==> config.mk <==
export PLATFORM = ihp-sg13g2
export DESIGN_NAME = uart_tx_cfg
export DESIGN_NICKNAME = d
export VERILOG_FILES = /design/src/rtl/uart_tx_cfg.sv
export SDC_FILE = /design/constraint.sdc
export NUM_CORES = 1
export LEC_CHECK = 0
export BUFFER_PORTS_ARGS = -buffer_cell sg13g2_buf_4
export CAP_MARGIN = 20
export CORE_UTILIZATION = 30
export CTS_CLUSTER_SIZE = 4
export DETAILED_ROUTE_END_ITERATION = 10
export REMOVE_ABC_BUFFERS = 1
export SYNTH_ARGS = -nofsm -noshare
export SYNTH_HDL_FRONTEND = slang
export SYNTH_SLANG_ARGS = --single-unit
==> constraint.sdc <==
create_clock -name clk -period 1.5 [get_ports clk]
set_input_delay 0.3 -clock clk [delete_from_list [all_inputs] [get_ports clk]]
set_output_delay 0.3 -clock clk [all_outputs]
set_load 0.02 [all_outputs]
==> src/rtl/uart_tx_cfg.sv <==
// Runtime-configurable UART transmitter: per-frame character width, parity and stop length.
// Paced by an external s_tick oversampling strobe (S ticks per bit); all outputs registered.
module uart_tx_cfg #(
  parameter int DBIT_MAX = 8,
  parameter int S        = 16
) (
  input  logic                             clk,
  input  logic                             reset_n,
  input  logic                             s_tick,
  input  logic                             start,
  input  logic [DBIT_MAX-1:0]              d_in,
  input  logic [$clog2(DBIT_MAX+1)-1:0]    dbits,
  input  logic [1:0]                       par_mode,
  input  logic [1:0]                       stop_mode,
  output logic                             tx,
  output logic                             busy,
  output logic                             done_tick
);

  localparam int DBW = $clog2(DBIT_MAX + 1);
  localparam int CW  = $clog2(2 * S);

  localparam logic [DBW-1:0] DMAX     = DBW'(DBIT_MAX);
  localparam logic [DBW-1:0] ONE_B    = DBW'(1);
  localparam logic [CW-1:0]  S_LAST   = CW'(S - 1);
  localparam logic [CW-1:0]  S15_LAST = CW'(S + S / 2 - 1);
  localparam logic [CW-1:0]  S2_LAST  = CW'(2 * S - 1);

  typedef enum logic [2:0] {IDLE, START, DATA, PARITY, STOP} state_t;

  state_t                state_q;
  logic [CW-1:0]         tick_q;
  logic [DBW-1:0]        bit_q;
  logic [DBW-1:0]        dlast_q;
  logic [DBIT_MAX-1:0]   sh_q;
  logic                  par_en_q;
  logic                  par_bit_q;
  logic [1:0]            stop_q;
  logic                  tx_q;
  logic                  busy_q;
  logic                  done_q;

  logic [DBW-1:0]        eff_dbits_d;
  logic [CW-1:0]         sb_last_d;

  // Parity over the low n bits only; odd parity is the inverted XOR.
  function automatic logic parity_f(input logic [DBIT_MAX-1:0] d,
                                    input logic [DBW-1:0]      n,
                                    input logic                odd);
    logic p;
    p = odd;
    for (int i = 0; i < DBIT_MAX; i++) begin
      if (DBW'(i) < n) p = p ^ d[i];
    end
    return p;
  endfunction

  always_comb begin
    eff_dbits_d = dbits;
    if (dbits == '0 || dbits > DMAX) eff_dbits_d = DMAX;
  end

  always_comb begin
    sb_last_d = S_LAST;
    case (stop_q)
      2'b01:   sb_last_d = S15_LAST;
      2'b10:   sb_last_d = S2_LAST;
      default: sb_last_d = S_LAST;
    endcase
  end

  always_ff @(posedge clk or negedge reset_n) begin
    if (!reset_n) begin
      state_q   <= IDLE;
      tick_q    <= '0;
      bit_q     <= '0;
      dlast_q   <= '0;
      sh_q      <= '0;
      par_en_q  <= 1'b0;
      par_bit_q <= 1'b0;
      stop_q    <= '0;
      tx_q      <= 1'b1;
      busy_q    <= 1'b0;
      done_q    <= 1'b0;
    end else begin
      done_q <= 1'b0;
      case (state_q)
        IDLE: begin
          tx_q   <= 1'b1;
          busy_q <= 1'b0;
          if (start) begin
            sh_q      <= d_in;
            dlast_q   <= eff_dbits_d - ONE_B;
            par_en_q  <= par_mode[0] ^ par_mode[1];
            par_bit_q <= parity_f(d_in, eff_dbits_d, par_mode[1]);
            stop_q    <= stop_mode;
            tick_q    <= '0;
            bit_q     <= '0;
            tx_q      <= 1'b0;
            busy_q    <= 1'b1;
            state_q   <= START;
          end
        end
        START: if (s_tick) begin
          if (tick_q == S_LAST) begin
            tick_q  <= '0;
            tx_q    <= sh_q[0];
            state_q <= DATA;
          end else begin
            tick_q <= tick_q + 1'b1;
          end
        end
        DATA: if (s_tick) begin
          if (tick_q == S_LAST) begin
            tick_q <= '0;
            sh_q   <= sh_q >> 1;
            if (bit_q == dlast_q) begin
              if (par_en_q) begin
                tx_q    <= par_bit_q;
                state_q <= PARITY;
              end else begin
                tx_q    <= 1'b1;
                state_q <= STOP;
              end
            end else begin
              bit_q <= bit_q + 1'b1;
              tx_q  <= sh_q[1];
            end
          end else begin
            tick_q <= tick_q + 1'b1;
          end
        end
        PARITY: if (s_tick) begin
          if (tick_q == S_LAST) begin
            tick_q  <= '0;
            tx_q    <= 1'b1;
            state_q <= STOP;
          end else begin
            tick_q <= tick_q + 1'b1;
          end
        end
        STOP: if (s_tick) begin
          if (tick_q == sb_last_d) begin
            tick_q  <= '0;
            busy_q  <= 1'b0;
            done_q  <= 1'b1;
            state_q <= IDLE;
          end else begin
            tick_q <= tick_q + 1'b1;
          end
        end
        default: state_q <= IDLE;
      endcase
    end
  end

  assign tx        = tx_q;
  assign busy      = busy_q;
  assign done_tick = done_q;

endmodule

Word level (Yosys, flattened, before mapping):

Index checks and enable logic that the tools add are counted.

* bits in registers: 31
* output and inout port bits: 3
* input bits: 20
* logic and storage cells: 136
* ROM bits: 0
* RAM bits: 0
* memories kept: 0
* latch bits: 0

* multiplexer cells: 68
* reduce and logical (&&, ||, !) cells: 15
* shifts and indexed selects: 0
* add/sub/neg operators: 3
* divide/modulo/power cells: 0
* order comparisons: 9
* eq/ne operators: 21
* bitwise gates (word level): 9
* multiply operators: 0

Operators with widths (count)
* $mux W1: 37
* $mux W3: 11
* $mux W5: 5
* $mux W8: 3
* $ne A2 B2 Y1 const B: 11
* $mux W4: 5
* $lt A3 B4 Y1 const A: 4
* $pmux W8 S2: 1
* $pmux W3 S5: 1
* $pmux W5 S3: 1
* $pmux W5 S2: 1
* $reduce_and A10 Y1: 1
* $xor A1 B1 Y1: 9
* $lt A1 B4 Y1 const A: 2
* $lt A2 B4 Y1 const A: 2
* $pmux W4 S2: 1
* $reduce_and A4 Y1: 2
* $reduce_and A7 Y1: 1
* $eq A3 B2 Y1 const B: 2
* $add A5 B1 Y5 const B: 1
* $eq A5 B4 Y1 const B: 1
* $eq A5 B5 Y1: 1
* $reduce_and A5 Y1: 1
* $add A4 B1 Y4 const B: 1
* 19 further kinds: 20

Logic depth before layout (Yosys ltp):

Gate-level depths: netlist of the first run.

* depth in word-level cells: 33
* depth in mapped cells: 8
* depth with buffers taken out: 6

Worst setup path after synthesis of the first run:

Ideal clock, no wire load.

* kind: input to register
* start: input dbits[0]
* end: register par_bit_q
* path slack: 326 ps
* required time: 1380 ps
* setup time: 120 ps
* stages on the path: 7
* data arrival time: 1054 ps
* buffers on the path: 1
* cell sequence: buf_2 nor2b_1 a21oi_1 xnor2_1 xnor2_1 or4_1 nand4_1

* word-level cells in the longest chain between the ends: 33
* elaborated cells on any way between the ends: 41
* those cells by class: 9 x order compare; 23 x mux; 7 x bitwise; 2 x reduce/logical

Ends and longest elaborated chain
* start, declared: line 12 `input logic [$clog2(DBIT_MAX+1)-1:0] dbits,`
* $gt A4 B4 Y1 / $logic_not A4 Y1 (equally long branches): line 60 `if (dbits == '0 || dbits > DMAX) eff_dbits_d = DMAX;`
* $logic_or A1 B1 Y1: line 60
* $mux W4 (*): line 60
* $lt A1 B4 Y1: line 53 `if (DBW'(i) < n) p = p ^ d[i];`
* $mux W1: line 53
* $mux W1: line 91 `if (start) begin`
* $mux W1: line 87 `case (state_q)`
* $xor A1 B1 Y1: line 53
* [... 17 more ...]
* $mux W1: line 91
* $mux W1: line 87
* $xor A1 B1 Y1: line 53
* $mux W1: line 53
* $mux W1: line 91
* $mux W1: line 87
* $xor A1 B1 Y1: line 53
* $mux W1 (*): line 53
* end signal, assigned: line 95 `par_bit_q <= parity_f(d_in, eff_dbits_d, par_mode[1]);`
* end, declared: line 37 `logic par_bit_q;`

Mark *: on every way between the ends. The rest lies on a longest branch, timed or not. The select of a mux whose other input is x is not followed.
A chain may end at the register's enable or synchronous reset.

Worst setup path in the final report of the first run:

* start: register tick_q[0]
* end: register bit_q[0]

* word-level cells in the longest chain between the ends: 3

Ends and longest elaborated chain
* start, declared: line 32 `logic [CW-1:0] tick_q;`
* start signal, assigned: line 110 `tick_q <= tick_q + 1'b1;`
* start signal, assigned: line 130 `tick_q <= tick_q + 1'b1;`
* start signal, assigned: line 139 `tick_q <= tick_q + 1'b1;`
* $eq A5 B4 Y1: line 114 `if (tick_q == S_LAST) begin`
* $ne A2 B2 Y1 (no source line)
* $reduce_and A5 Y1 (no source line)
* end signal, assigned: line 126 `bit_q <= bit_q + 1'b1;`
* end, declared: line 33 `logic [DBW-1:0] bit_q;`

Every way passes these cells.

==> qor.csv, run 1 <==
stage,metric,value,unit
detailed_routing,DRT iter0 DRCs,74,
clock_network,TritonCTS Sinks,30,
yosys,xor/xnor cell area share of the yosys netlist,0.0532,
detailed_routing,TritonRoute pass-1 iters,4,
grt,total gr overflow,0,
yosys,Synth Warn #,1,
detailed_routing,DRT Metal2 WL,3380,µm
floorplanning,tap cells,0,
cells_and_area,ratio of cells with drive above 1 in the final layout,0.140,
detailed_routing,Metal4 wire length,56,µm
place,Placed Cells,260,
clock_network,number of gates resized after CTS,0,
yosys,post-synthesis sequential area ratio,0.414,
worst_setup_path,critical path capture point type,register,
place,detailed placement HPWL,4850,µm
grt,global-route wire length before repair,10300,µm
clock_network,CTS tree,built,
power_and_ir_drop,Clk pwr share,0.141,
detailed_routing,Metal3 wire len,2770,µm
yosys,"top cells by area, synth","dfrbpq_1, mux2_1, a21oi_1",
timing,Clock Skews,0.00480,ns
power_and_ir_drop,overall power,2.94,mW
floorplanning,Initial Util,0.310,
clock_network,Num CTS Buffers,9,
floorplanning,die footprint,0.0207,mm²
yosys,Synth top area share,0.414,
timing,Max Clk Rate,0.757,GHz
grt,Total GRT Usage,0.0452,
worst_setup_path,crit path launch type,register,
detailed_routing,DR WL/cell,22.9,µm
worst_setup_path,"Req. time, crit path",1.61,ns
timing,post-route clock period utilization,0.881,
timing,Max-slew headroom,0.890,
worst_setup_path,WP buf/inv,2,
grt,initial antenna violation count,0,
detailed_routing,ANT nets after route,0,
yosys,"area leader, netlist",dfrbpq_1,
clock_network,number of hold buffers added after cts,0,
timing,# setup viols final,0,
yosys,simple-gate share of the synthesized area,0.256,
flow_run,Max Cap Violations,0,
place,DP Worst Slack,0.0656,ns
detailed_routing,Post-Route WL,6210,µm
status,status,completed,
detailed_routing,vias,1672,
cells_and_area,final-stage net count,291,
clock_network,post-CTS setup buffers,0,
floorplanning,num rows,28,
yosys,Main synth FF type,dfrbpq_1,
worst_setup_path,crit path cell chain,and4_1 -> nand3_1 -> a21oi_2 -> buf_1 -> nand2_1 -> a22oi_1 -> inv_1,
yosys,Compound-Gate Fraction of Synth Area,0.145,
power_and_ir_drop,leakage,478,nW
cells_and_area,Syn-to-layout area delta,13.8,%
worst_hold_path,Worst Hold Class,input port to register,
place,PortBufs,22,
clock_network,CTS root buf,buf_4,
clock_network,clk buf depth,2,
detailed_routing,Remaining DRCs,0,
yosys,number of synthesized register bits,30,
worst_setup_path,Crit path max-delay family,simple AND/OR/NAND/NOR gates,
timing,max-fanout violation count,0,
cells_and_area,post-layout util,0.353,
yosys,Mapped Cells,230,
power_and_ir_drop,pwr dens,728,mW/mm²
clock_network,worst skew pair latency,0.22,ns
floorplanning,area of the core,0.0114,mm²
floorplanning,Die Y,144,µm
power_and_ir_drop,Psw,0.775,mW
power_and_ir_drop,Sequential Power Share,0.570,
worst_setup_path,Crit path largest cell delay,0.25,ns
yosys,synthesized cell area,0.00355,mm²
grt,vias in the first global route,1763,
yosys,Unique masters post-synth,31,
yosys,mux contribution to synthesized area,0.0818,
worst_setup_path,kind of critical path,register to register,
worst_setup_path,CP arrival,1.43,ns
power_and_ir_drop,Switching Fraction,0.264,
timing,RSZ-0062 raised after global routing,no,
timing,count of final hold-check violations,0,
grt,largest net degree at the start of global routing,9,
detailed_routing,routed vias/inst,6.17,
power_and_ir_drop,Max rail drop VDD,0.00464,V
clock_network,H-tree Lvls,3,
worst_setup_path,slowest CP cell,dfrbpq_1,
cells_and_area,# diodes,0,
timing,final worst slack,0.179,ns
timing,final setup TNS,0,ns
timing,worst-margin pin slew,0.276,ns
power_and_ir_drop,combinational share of power,0.288,
floorplanning,I/O pin count,23,
power_and_ir_drop,Int Pwr,2.16,mW
timing,count of pins over their slew limit,0,
timing,Period minus WS final,1.32,ns
yosys,largest family of logic cells by synthesized area,simple AND/OR/NAND/NOR gates,
worst_setup_path,Max Fanout on Critical Path,8,
clock_network,Worst-path clk slew,0.04,ns
cells_and_area,Finished Layout Cells,271,
place,GP Congestion,0.502,
floorplanning,Die Wd,144,µm
yosys,Avg Inst Size Synth,15.4,µm²
cells_and_area,Filler cells,761,
layout make-up:
class / count / area [µm²] / area share
Inverter: 9 / 49.0 / 0.0121
Clock buffer: 9 / 131 / 0.0324
Multi-Input combinational cell: 179 / 1900 / 0.471
Clock inverter: 2 / 10.9 / 0.00270
Timing Repair Buffer: 42 / 474 / 0.117
Sequential cell: 30 / 1470 / 0.364
metrics by stage:
| step | area (µm²) | hold slack, ns |
|---|---|---|
| after floorplan | 3420 | 0.270 |
| after global placement | 3900 | 0.285 |
| after detailed placement | 3900 | 0.287 |
| after CTS | 4040 | 0.255 |
| after global routing | 4040 | 0.235 |
| final | 4040 | 0.268 |
logic make-up (layout without fill, tap and decap cells):
| logic type | count (synthesis) | count (layout) |
|---|---|---|
| AOI/OAI and AO/OA | 53 | 53 |
| xor gates and xnor gates | 13 | 13 |
| buffers and inverters | 21 | 62 |
| DFF | 30 | 30 |
| muxes | 16 | 16 |
| and+or+nand+nor | 97 | 97 |
synthesized netlist by cell type (3+ instances only):
library cell / instances
buf_4: 4
o21ai_1: 20
xor2_1: 5
inv_1: 9
mux2_1: 16
a21o_1: 4
nor4_1: 4
buf_2: 5
dfrbpq_1: 30
a22oi_1: 5
nand3_1: 14
nand3b_1: 4
nand4_1: 5
nor3_1: 6
nand2b_1: 5
xnor2_1: 8
nor2b_1: 10
nand2_1: 13
nor2_1: 11
and2_1: 10
buf_1: 3
or2_1: 6
a21oi_1: 22
path summary, 6_finish.rpt:
path / start / endpoint / slack [ns] / depth (start not counted)
worst max-delay path: tick_q[0] / bit_q[0] / 0.18 / 7
min in group asynchronous: reset_n / par_bit_q / 0.28 / 1
worst min register to register: tx / tx / 0.29 / 2
worst max register to register: tick_q[0] / bit_q[0] / 0.18 / 7
worst min-delay path: stop_mode[1] / stop_q[1] / 0.27 / 2
max in group asynchronous: reset_n / sh_q[5] / 0.92 / 2
power by group through the flow:
stage / Combinational, mW / Clock [mW] / Sequential [mW]
after floorplan: 0.584 / 0 / 1.67
after global placement: 0.832 / 0 / 1.69
after detailed placement: 0.850 / 0 / 1.69
after CTS: 0.851 / 0.428 / 1.68
after global routing: 0.956 / 0.464 / 1.71
final: 0.847 / 0.416 / 1.68
routing by layer:
layer / GRT usage / vias up / part of all wire
Metal2: 0.109 / 737 / 0.54
Metal5: 0 / - / 0.00016
Metal4: 0 / 2 / 0.0090
Metal1: - / 918 / -
Metal3: 0.0750 / 15 / 0.45
sequential cells by signal (all words and copies together) (netlist names), 2 cells and up:
| register | flops |
|---|---|
| sh_q | 8 |
| dlast_q | 3 |
| bit_q | 4 |
| stop_q | 2 |
| state_q | 3 |
| tick_q | 5 |
layout by cell type (no fill, tap or decap), drive strengths merged:
cell    synthesis  final
nor3            6      6
buf            12     51
and4            2      2
nor2           13     13
nor4            5      5
and3            2      2
nor2b          10     10
mux2           16     16
nand2b          5      5
or4             1      1
dfrbpq         30     30
nand3          14     14
inv             9     11
nand4           5      5
or2             6      6
xnor2           8      8
a22oi           5      5
o21ai          20     20
xor2            5      5
a21oi          23     23
and2           10     10
nand3b          4      4
a221oi          1      1
nand2          14     14
a21o            4      4
(Power assumes the default switching activity.)
==> run 2, diff against run 1 <==
Settings changed: ABC_CLOCK_PERIOD_IN_PS set to 1500, CAP_MARGIN 20 to not set, PLACE_DENSITY_LB_ADDON set to 0.1.
==> run 2 against run 1 <==
Clock power is 1% higher. Sequential share of layout area about the same. Critical path type unchanged. Sequential power hardly changed. Power rose by 0.71%. Critical endpoint is now sh_q[5]. Critical path depth decreased by 2. Clock-buffer cell count is the same. Hold slack is essentially flat.
==> qor.csv, run 2 (synthesis gave the netlist of run 1 again) <==
stage,metric,value,unit,change
detailed_routing,Metal3 wire len,2820,µm,was 2770 µm
detailed_routing,routed vias/inst,6.21,,was 6.17
floorplanning,Initial Util,0.310,,unchanged
clock_network,H-tree Lvls,3,,unchanged
cells_and_area,ratio of cells with drive above 1 in the final layout,0.140,,about the same
power_and_ir_drop,leakage,478,nW,about the same
grt,largest net degree at the start of global routing,9,,unchanged
clock_network,post-CTS setup buffers,0,,unchanged
grt,initial antenna violation count,0,,unchanged
cells_and_area,max FFs per register,8,,unchanged
cells_and_area,# diodes,0,,unchanged
timing,count of pins over their slew limit,0,,unchanged
status,status,completed,,unchanged
clock_network,worst skew pair latency,0.22,ns,about the same
worst_setup_path,kind of critical path,register to register,,unchanged
clock_network,Num CTS Buffers,9,,unchanged
timing,Clock Skews,0.00670,ns,was 0.00480 ns
detailed_routing,DR WL/cell,24.8,µm,was 22.9 µm
cells_and_area,Syn-to-layout area delta,13.9,%,was 13.8%
place,Placed Cells,261,,was 260
worst_setup_path,crit path launch type,register,,unchanged
timing,Max-slew headroom,0.883,,was 0.890
detailed_routing,Post-Route WL,6750,µm,was 6210 µm
worst_setup_path,critical path capture point type,register,,unchanged
place,GP Congestion,0.480,,was 0.502
clock_network,number of gates resized after CTS,0,,unchanged
timing,RSZ-0062 raised after global routing,no,,unchanged
cells_and_area,Filler cells,753,,was 761
worst_setup_path,worst r2r src,tick_q[2],,was tick_q[0]
timing,final setup TNS,0,ns,unchanged
clock_network,number of hold buffers added after cts,0,,unchanged
clock_network,CTS root buf,buf_4,,unchanged
flow_run,Max Cap Violations,0,,unchanged
power_and_ir_drop,overall power,2.96,mW,was 2.94 mW
timing,post-route clock period utilization,0.809,,was 0.881
detailed_routing,Metal4 wire length,101,µm,was 56 µm
cells_and_area,Top Registers,"sh_q (8), tick_q (5), bit_q (4)",,unchanged
detailed_routing,TritonRoute pass-1 iters,4,,unchanged
worst_setup_path,reg2reg path depth,5,,was 7
timing,Max Clk Rate,0.824,GHz,was 0.757 GHz
clock_network,CTS tree,built,,unchanged
clock_network,Worst-path clk slew,0.04,ns,about the same
floorplanning,die footprint,0.0207,mm²,unchanged
floorplanning,Die Wd,144,µm,unchanged
floorplanning,Die Y,144,µm,unchanged
floorplanning,num rows,28,,unchanged
detailed_routing,DRT Metal2 WL,3830,µm,was 3380 µm
detailed_routing,DRT iter0 DRCs,83,,was 74
grt,vias in the first global route,1799,,"was 1,763"
detailed_routing,ANT nets after route,0,,unchanged
clock_network,TritonCTS Sinks,30,,unchanged
floorplanning,area of the core,0.0114,mm²,unchanged
cells_and_area,FF/Latch Area,0.00147,mm²,unchanged
worst_setup_path,CP arrival,1.32,ns,was 1.43 ns
floorplanning,I/O pin count,23,,unchanged
grt,total gr overflow,0,,unchanged
worst_setup_path,Max Fanout on Critical Path,8,,unchanged
cells_and_area,Largest Register,sh_q,,unchanged
timing,Period minus WS final,1.21,ns,was 1.32 ns
clock_network,clk buf depth,2,,unchanged
cells_and_area,"most common cell after layout, fill and taps aside",buf_4,,unchanged
timing,count of final hold-check violations,0,,unchanged
worst_setup_path,r2r setup slk,0.29,ns,was 0.18 ns
cells_and_area,area of the multi-input gates,0.00190,mm²,unchanged
worst_setup_path,"Req. time, crit path",1.61,ns,about the same
grt,Total GRT Usage,0.0487,,was 0.0452
place,detailed placement HPWL,5310,µm,was 4850 µm
timing,worst-margin pin slew,0.294,ns,was 0.276 ns
worst_setup_path,R2R Path End,sh_q[5],,was bit_q[0]
floorplanning,tap cells,0,,unchanged
timing,max-fanout violation count,0,,unchanged
cells_and_area,post-layout util,0.353,,about the same
timing,# setup viols final,0,,unchanged
grt,global-route wire length before repair,11000,µm,"was 10,300 µm"
cells_and_area,final-stage net count,292,,was 291
power_and_ir_drop,pwr dens,733,mW/mm²,was 728 mW/mm²
worst_setup_path,Setup crit end,sh_q[5],,was bit_q[0]
worst_setup_path,Setup crit start,tick_q[2],,was tick_q[0]
place,PortBufs,22,,unchanged
power_and_ir_drop,Max rail drop VDD,0.00384,V,was 0.00464 V
cells_and_area,most frequent cells in the layout,"buf_4, dfrbpq_1, a21oi_1, o21ai_1, buf_1",,unchanged
worst_hold_path,Worst Hold Class,input port to asynchronous set/reset pin,,was input port to register
detailed_routing,vias,1689,,"was 1,672"
detailed_routing,Remaining DRCs,0,,unchanged
cells_and_area,Finished Layout Cells,272,,was 271
==> run 2: cell count changes in the layout (fill, tap and decap cells not counted) <==
cell | before | now
buf_1 | 18 | 19
buf_4 | 32 | 31
buf_2 | 1 | 2
==> run 2: power by group <==
group	switching [mW]	internal [mW]
logic	0.438	0.424
clock network	0.199	0.223
registers	0.158	1.52
==> run 2: stage by stage <==
step,hold slack (ns),worst slack (ns),instance area [µm²]
finish,0.268,0.286,4040
global route,0.244,0.185,4040
CTS,0.259,0.277,4040
detailed placement,0.290,0.131,3900
global placement,0.287,0.143,3900
floorplan,0.270,0.166,3420
==> run 2: final cells by class <==
class	count	share of cell area
multi-input cells	179	0.471
clock buffers	9	0.0323
repair buffers	43	0.118
clock inverters	2	0.00270
inverters	9	0.0121
flip-flops and latches	30	0.364
==> run 2: how the worst min path moves through the flow <==
stage                       endpoint    startpoint  slack (ns)  depth (start not counted)
after floorplan                   tx            tx        0.27                          2
after global placement    dlast_q[2]    dlast_q[2]        0.29                          2
after detailed placement          tx            tx        0.29                          2
after CTS                  stop_q[0]  stop_mode[0]        0.26                          2
after global routing       stop_q[0]  stop_mode[0]        0.24                          2
final                      tick_q[3]       reset_n        0.27                          1
==> run 2: metal layers <==
metal,share of wire,vias up,GRT usage
Metal1,-,924,-
Metal2,0.57,745,0.127
Metal3,0.42,20,0.0738
Metal4,0.015,0,0
Metal5,0,-,0
==> run 2: worst max-delay path, stage by stage, from the launching register on <==
cell and delay (ns):
dfrbpq_1 0.22, and4_1 0.19, nand3_1 0.13, a21oi_2 0.19
buf_2 0.19, mux2_1 0.18
==> run 3, diff against run 2 <==
Settings changed: ABC_AREA set to 1, ABC_CLOCK_PERIOD_IN_PS 1500 to 1100.
Clock period 1.5 ns to 1.1 ns, I/O delays scaled along.
==> run 3 against run 2 <==
The run now ends with negative setup slack unresolved. Maximum frequency grew 7.1%. Global-route usage is essentially flat. Clock skew shrank 0.0028 ns. Via count grew 5.3%. Power grew 57%. Area after synthesis shrank 3.8%. Sequential cell count is the same. Non-clock buffer count grew 40. Hold slack lost 0.10 ns. Register-to-register slack lost 0.32 ns. Largest cell class unchanged.
==> qor.csv, run 3 <==
stage,metric,value,unit,change
floorplanning,tap cells,0,,unchanged
floorplanning,die footprint,0.0201,mm²,was 0.0207 mm²
flow_run,Max Cap Violations,0,,unchanged
timing,Max-slew headroom,0.913,,was 0.883
power_and_ir_drop,Clk pwr share,0.123,,was 0.143
cells_and_area,max FFs per register,8,,unchanged
grt,Metal4 Usage GRT,0,,unchanged
grt,vias in the first global route,1848,,"was 1,799"
detailed_routing,Post-Route WL,6530,µm,was 6750 µm
timing,post-route clock period utilization,1.03,,was 0.809
cells_and_area,Top Registers,"sh_q (8), tick_q (5), bit_q (4)",,unchanged
timing,Clock Skews,0.00394,ns,was 0.00670 ns
power_and_ir_drop,leakage,414,nW,was 478 nW
cells_and_area,FF/Latch Area,0.00148,mm²,was 0.00147 mm²
detailed_routing,routed vias/inst,5.07,,was 6.21
power_and_ir_drop,Switching Fraction,0.296,,was 0.269
floorplanning,area of the core,0.0108,mm²,was 0.0114 mm²
yosys,Synth top area share,0.431,,was 0.414
timing,worst-margin pin slew,0.218,ns,was 0.294 ns
yosys,Avg Inst Size Synth,13.1,µm²,was 15.4 µm²
detailed_routing,DR WL/cell,18.6,µm,was 24.8 µm
yosys,top post-synthesis cells by count,"nand2_1, inv_1, nor2_1",,"was dfrbpq_1, a21oi_1, o21ai_1"
timing,# setup viols final,9,,was 0
worst_setup_path,Max Fanout on Critical Path,6,,was 8
power_and_ir_drop,pwr dens,1060,mW/mm²,was 733 mW/mm²
detailed_routing,Metal3 wire len,2740,µm,was 2820 µm
place,detailed placement HPWL,5210,µm,was 5310 µm
power_and_ir_drop,combinational share of power,0.386,,was 0.291
worst_setup_path,worst r2r src,tick_q[2],,unchanged
grt,Metal2 Usage GRT,0.126,,was 0.127
timing,max-fanout violation count,0,,unchanged
cells_and_area,ratio of cells with drive above 1 in the final layout,0.205,,was 0.140
worst_setup_path,kind of critical path,register to register,,unchanged
timing,count of pins over their slew limit,0,,unchanged
clock_network,H-tree Lvls,3,,unchanged
yosys,post-synthesis sequential area ratio,0.431,,was 0.414
floorplanning,num rows,27,,was 28
worst_hold_path,worst hold start,stop_mode[0],,
cells_and_area,Filler cells,736,,was 753
worst_setup_path,reg2reg path depth,10,,was 5
worst_setup_path,R2R Path End,bit_q[1],,was sh_q[5]
yosys,most common cell in the netlist,nand2_1,,was dfrbpq_1
cells_and_area,final-stage net count,371,,was 292
clock_network,clk buf depth,2,,unchanged
clock_network,CTS root buf,buf_4,,unchanged
yosys,Mapped Cells,261,,was 230
detailed_routing,vias,1778,,"was 1,689"
status,failing checks,negative setup slack,,
cells_and_area,# diodes,0,,unchanged
power_and_ir_drop,Max rail drop VDD,0.00865,V,was 0.00384 V
cells_and_area,Syn-to-layout area delta,28.6,%,was 13.9%
yosys,"top cells by area, synth","dfrbpq_1, nand2_1, nor2_1",,"was dfrbpq_1, mux2_1, a21oi_1"
timing,Max Clk Rate,0.882,GHz,was 0.824 GHz
clock_network,worst skew pair latency,0.22,ns,about the same
clock_network,CTS tree,built,,unchanged
grt,global-route wire length before repair,10600,µm,"was 11,000 µm"
yosys,Synth Warn #,1,,unchanged
grt,largest net degree at the start of global routing,9,,unchanged
floorplanning,I/O pin count,23,,unchanged
grt,Metal3 Use GR,0.0733,,was 0.0738
worst_setup_path,r2r setup slk,-0.03,ns,was 0.29 ns
timing,Hold Slack,0.165,ns,was 0.268 ns
worst_setup_path,"Req. time, crit path",1.21,ns,was 1.61 ns
power_and_ir_drop,Int Pwr,3.27,mW,was 2.16 mW
detailed_routing,Remaining DRCs,0,,unchanged
worst_setup_path,crit path launch type,register,,unchanged
yosys,Unique masters post-synth,26,,was 31
worst_setup_path,CP arrival,1.24,ns,was 1.32 ns
detailed_routing,ANT nets after route,0,,unchanged
detailed_routing,TritonRoute pass-1 iters,4,,unchanged
power_and_ir_drop,overall power,4.65,mW,was 2.96 mW
power_and_ir_drop,Psw,1.38,mW,was 0.795 mW
detailed_routing,Metal4 wire length,110,µm,was 101 µm
timing,RSZ-0062 raised after global routing,yes,,was no
grt,busiest grt layer,Metal2,,unchanged
grt,Total GRT Usage,0.0483,,was 0.0487
grt,total gr overflow,0,,unchanged
status,status,"complete, but fails checks",,was completed
timing,count of final hold-check violations,0,,unchanged
floorplanning,Die Wd,142,µm,was 144 µm
yosys,synthesized cell area,0.00341,mm²,was 0.00355 mm²
cells_and_area,area of the multi-input gates,0.00173,mm²,was 0.00190 mm²
yosys,"area leader, netlist",dfrbpq_1,,unchanged
clock_network,TritonCTS Sinks,30,,unchanged
timing,final worst slack,-0.0333,ns,was 0.286 ns
grt,initial antenna violation count,0,,unchanged
place,PortBufs,22,,unchanged
place,GP Congestion,0.480,,unchanged
floorplanning,Die Y,142,µm,was 144 µm
clock_network,Worst-path clk slew,0.04,ns,about the same
worst_setup_path,critical path capture point type,register,,unchanged
yosys,Main synth FF type,dfrbpq_1,,unchanged
cells_and_area,"most common cell after layout, fill and taps aside",nand2_1,,was buf_4
yosys,number of synthesized register bits,30,,unchanged
timing,Period minus WS final,1.13,ns,was 1.21 ns
power_and_ir_drop,Sequential Power Share,0.491,,was 0.566
worst_hold_path,Worst Hold Class,input port to register,,was input port to asynchronous set/reset pin
worst_hold_path,Worst Hold Path EP,stop_q[0],,
clock_network,Num CTS Buffers,9,,unchanged
cells_and_area,most frequent cells in the layout,"nand2_1, buf_1, inv_1, buf_4, nor2_1",,"was buf_4, dfrbpq_1, a21oi_1, o21ai_1, buf_1"
cells_and_area,Largest Register,sh_q,,unchanged
detailed_routing,DRT iter0 DRCs,63,,was 83
floorplanning,Initial Util,0.315,,was 0.310
worst_hold_path,Hold Path Depth,3,,
detailed_routing,DRT Metal2 WL,3680,µm,was 3830 µm
## run 3: logic make-up (layout without fill, tap and decap cells)
logic type      Yosys count  in the layout  share of synthesized area
xor+xnor                 10             10                     0.0426
compound gates           47             47                      0.129
mux                       3              3                     0.0160
flops                    30             30                      0.431
buf+inv                  42            132                     0.0739
simple gates            129            129                      0.308
## run 3: layout make-up
cell class                 instances  share of cell area
multi-input combinational        189               0.394
sequential                        30               0.337
clock buffer                       9              0.0298
clock inverter                     2             0.00248
inverter                          38              0.0492
timing repair buffer              83               0.187
## run 3: power by group through the flow
| stage | combinational (mW) | clock, mW | sequential, mW |
|---|---|---|---|
| floorplan | 1.01 | 0 | 2.28 |
| global placement | 1.66 | 0 | 2.30 |
| detailed placement | 1.67 | 0 | 2.30 |
| CTS | 1.75 | 0.593 | 2.28 |
| global route | 2.02 | 0.651 | 2.33 |
| finish | 1.79 | 0.571 | 2.29 |
## run 3: what timing repair did
action,in CTS,in global routing
endpoints found under the hold margin,0,0
gates resized for setup,10,10
setup buffers,10,2
setup endpoints to repair,16,22
pin swaps,4,9
hold buffers,0,0
gates cloned,0,0
## run 3: how the worst max path moves through the flow
stage / startpoint / to / slack [ns] / cells after the start
2_1_floorplan: state_q[2] / bit_q[1] / -0.16 / 10
3_5_place_dp: dbits[0] / par_bit_q / -0.08 / 14
6_report: tick_q[2] / bit_q[1] / -0.03 / 10
3_3_place_gp: dbits[0] / par_bit_q / -0.08 / 13
5_1_grt: tick_q[2] / bit_q[1] / -0.10 / 10
4_1_cts: tick_q[0] / bit_q[1] / -0.02 / 10
## run 3: metal layers
metal / up-vias / part of all wire
Metal4: 2 / 0.017
Metal1: 1032 / -
Metal2: 726 / 0.56
Metal3: 18 / 0.42
Metal5: - / 0.00092
## run 3: worst max-delay path, stage by stage (launching register included)
cell and delay [ns]:
dfrbpq_1 0.19, nand3_1 0.15, nor2_2 0.10, nand2_2 0.07
nand2_2 0.04, nand2_2 0.07, inv_2 0.04, nand2_2 0.06
nor2b_2 0.13, nor2b_2 0.15, nor3_2 0.04
## run 3: per-stage QoR
step                instance area, µm²  setup TNS (ns)   util  setup WS, ns  std cells
finish                            4390         -0.0964  0.405       -0.0333        351
global placement                  4100          -0.234  0.378       -0.0815        330
global route                      4390           -1.27  0.405        -0.104        351
floorplan                         3370          -0.792      -        -0.158        257
detailed placement                4100          -0.357  0.378       -0.0808        330
CTS                               4340         -0.0172  0.401       -0.0172        351
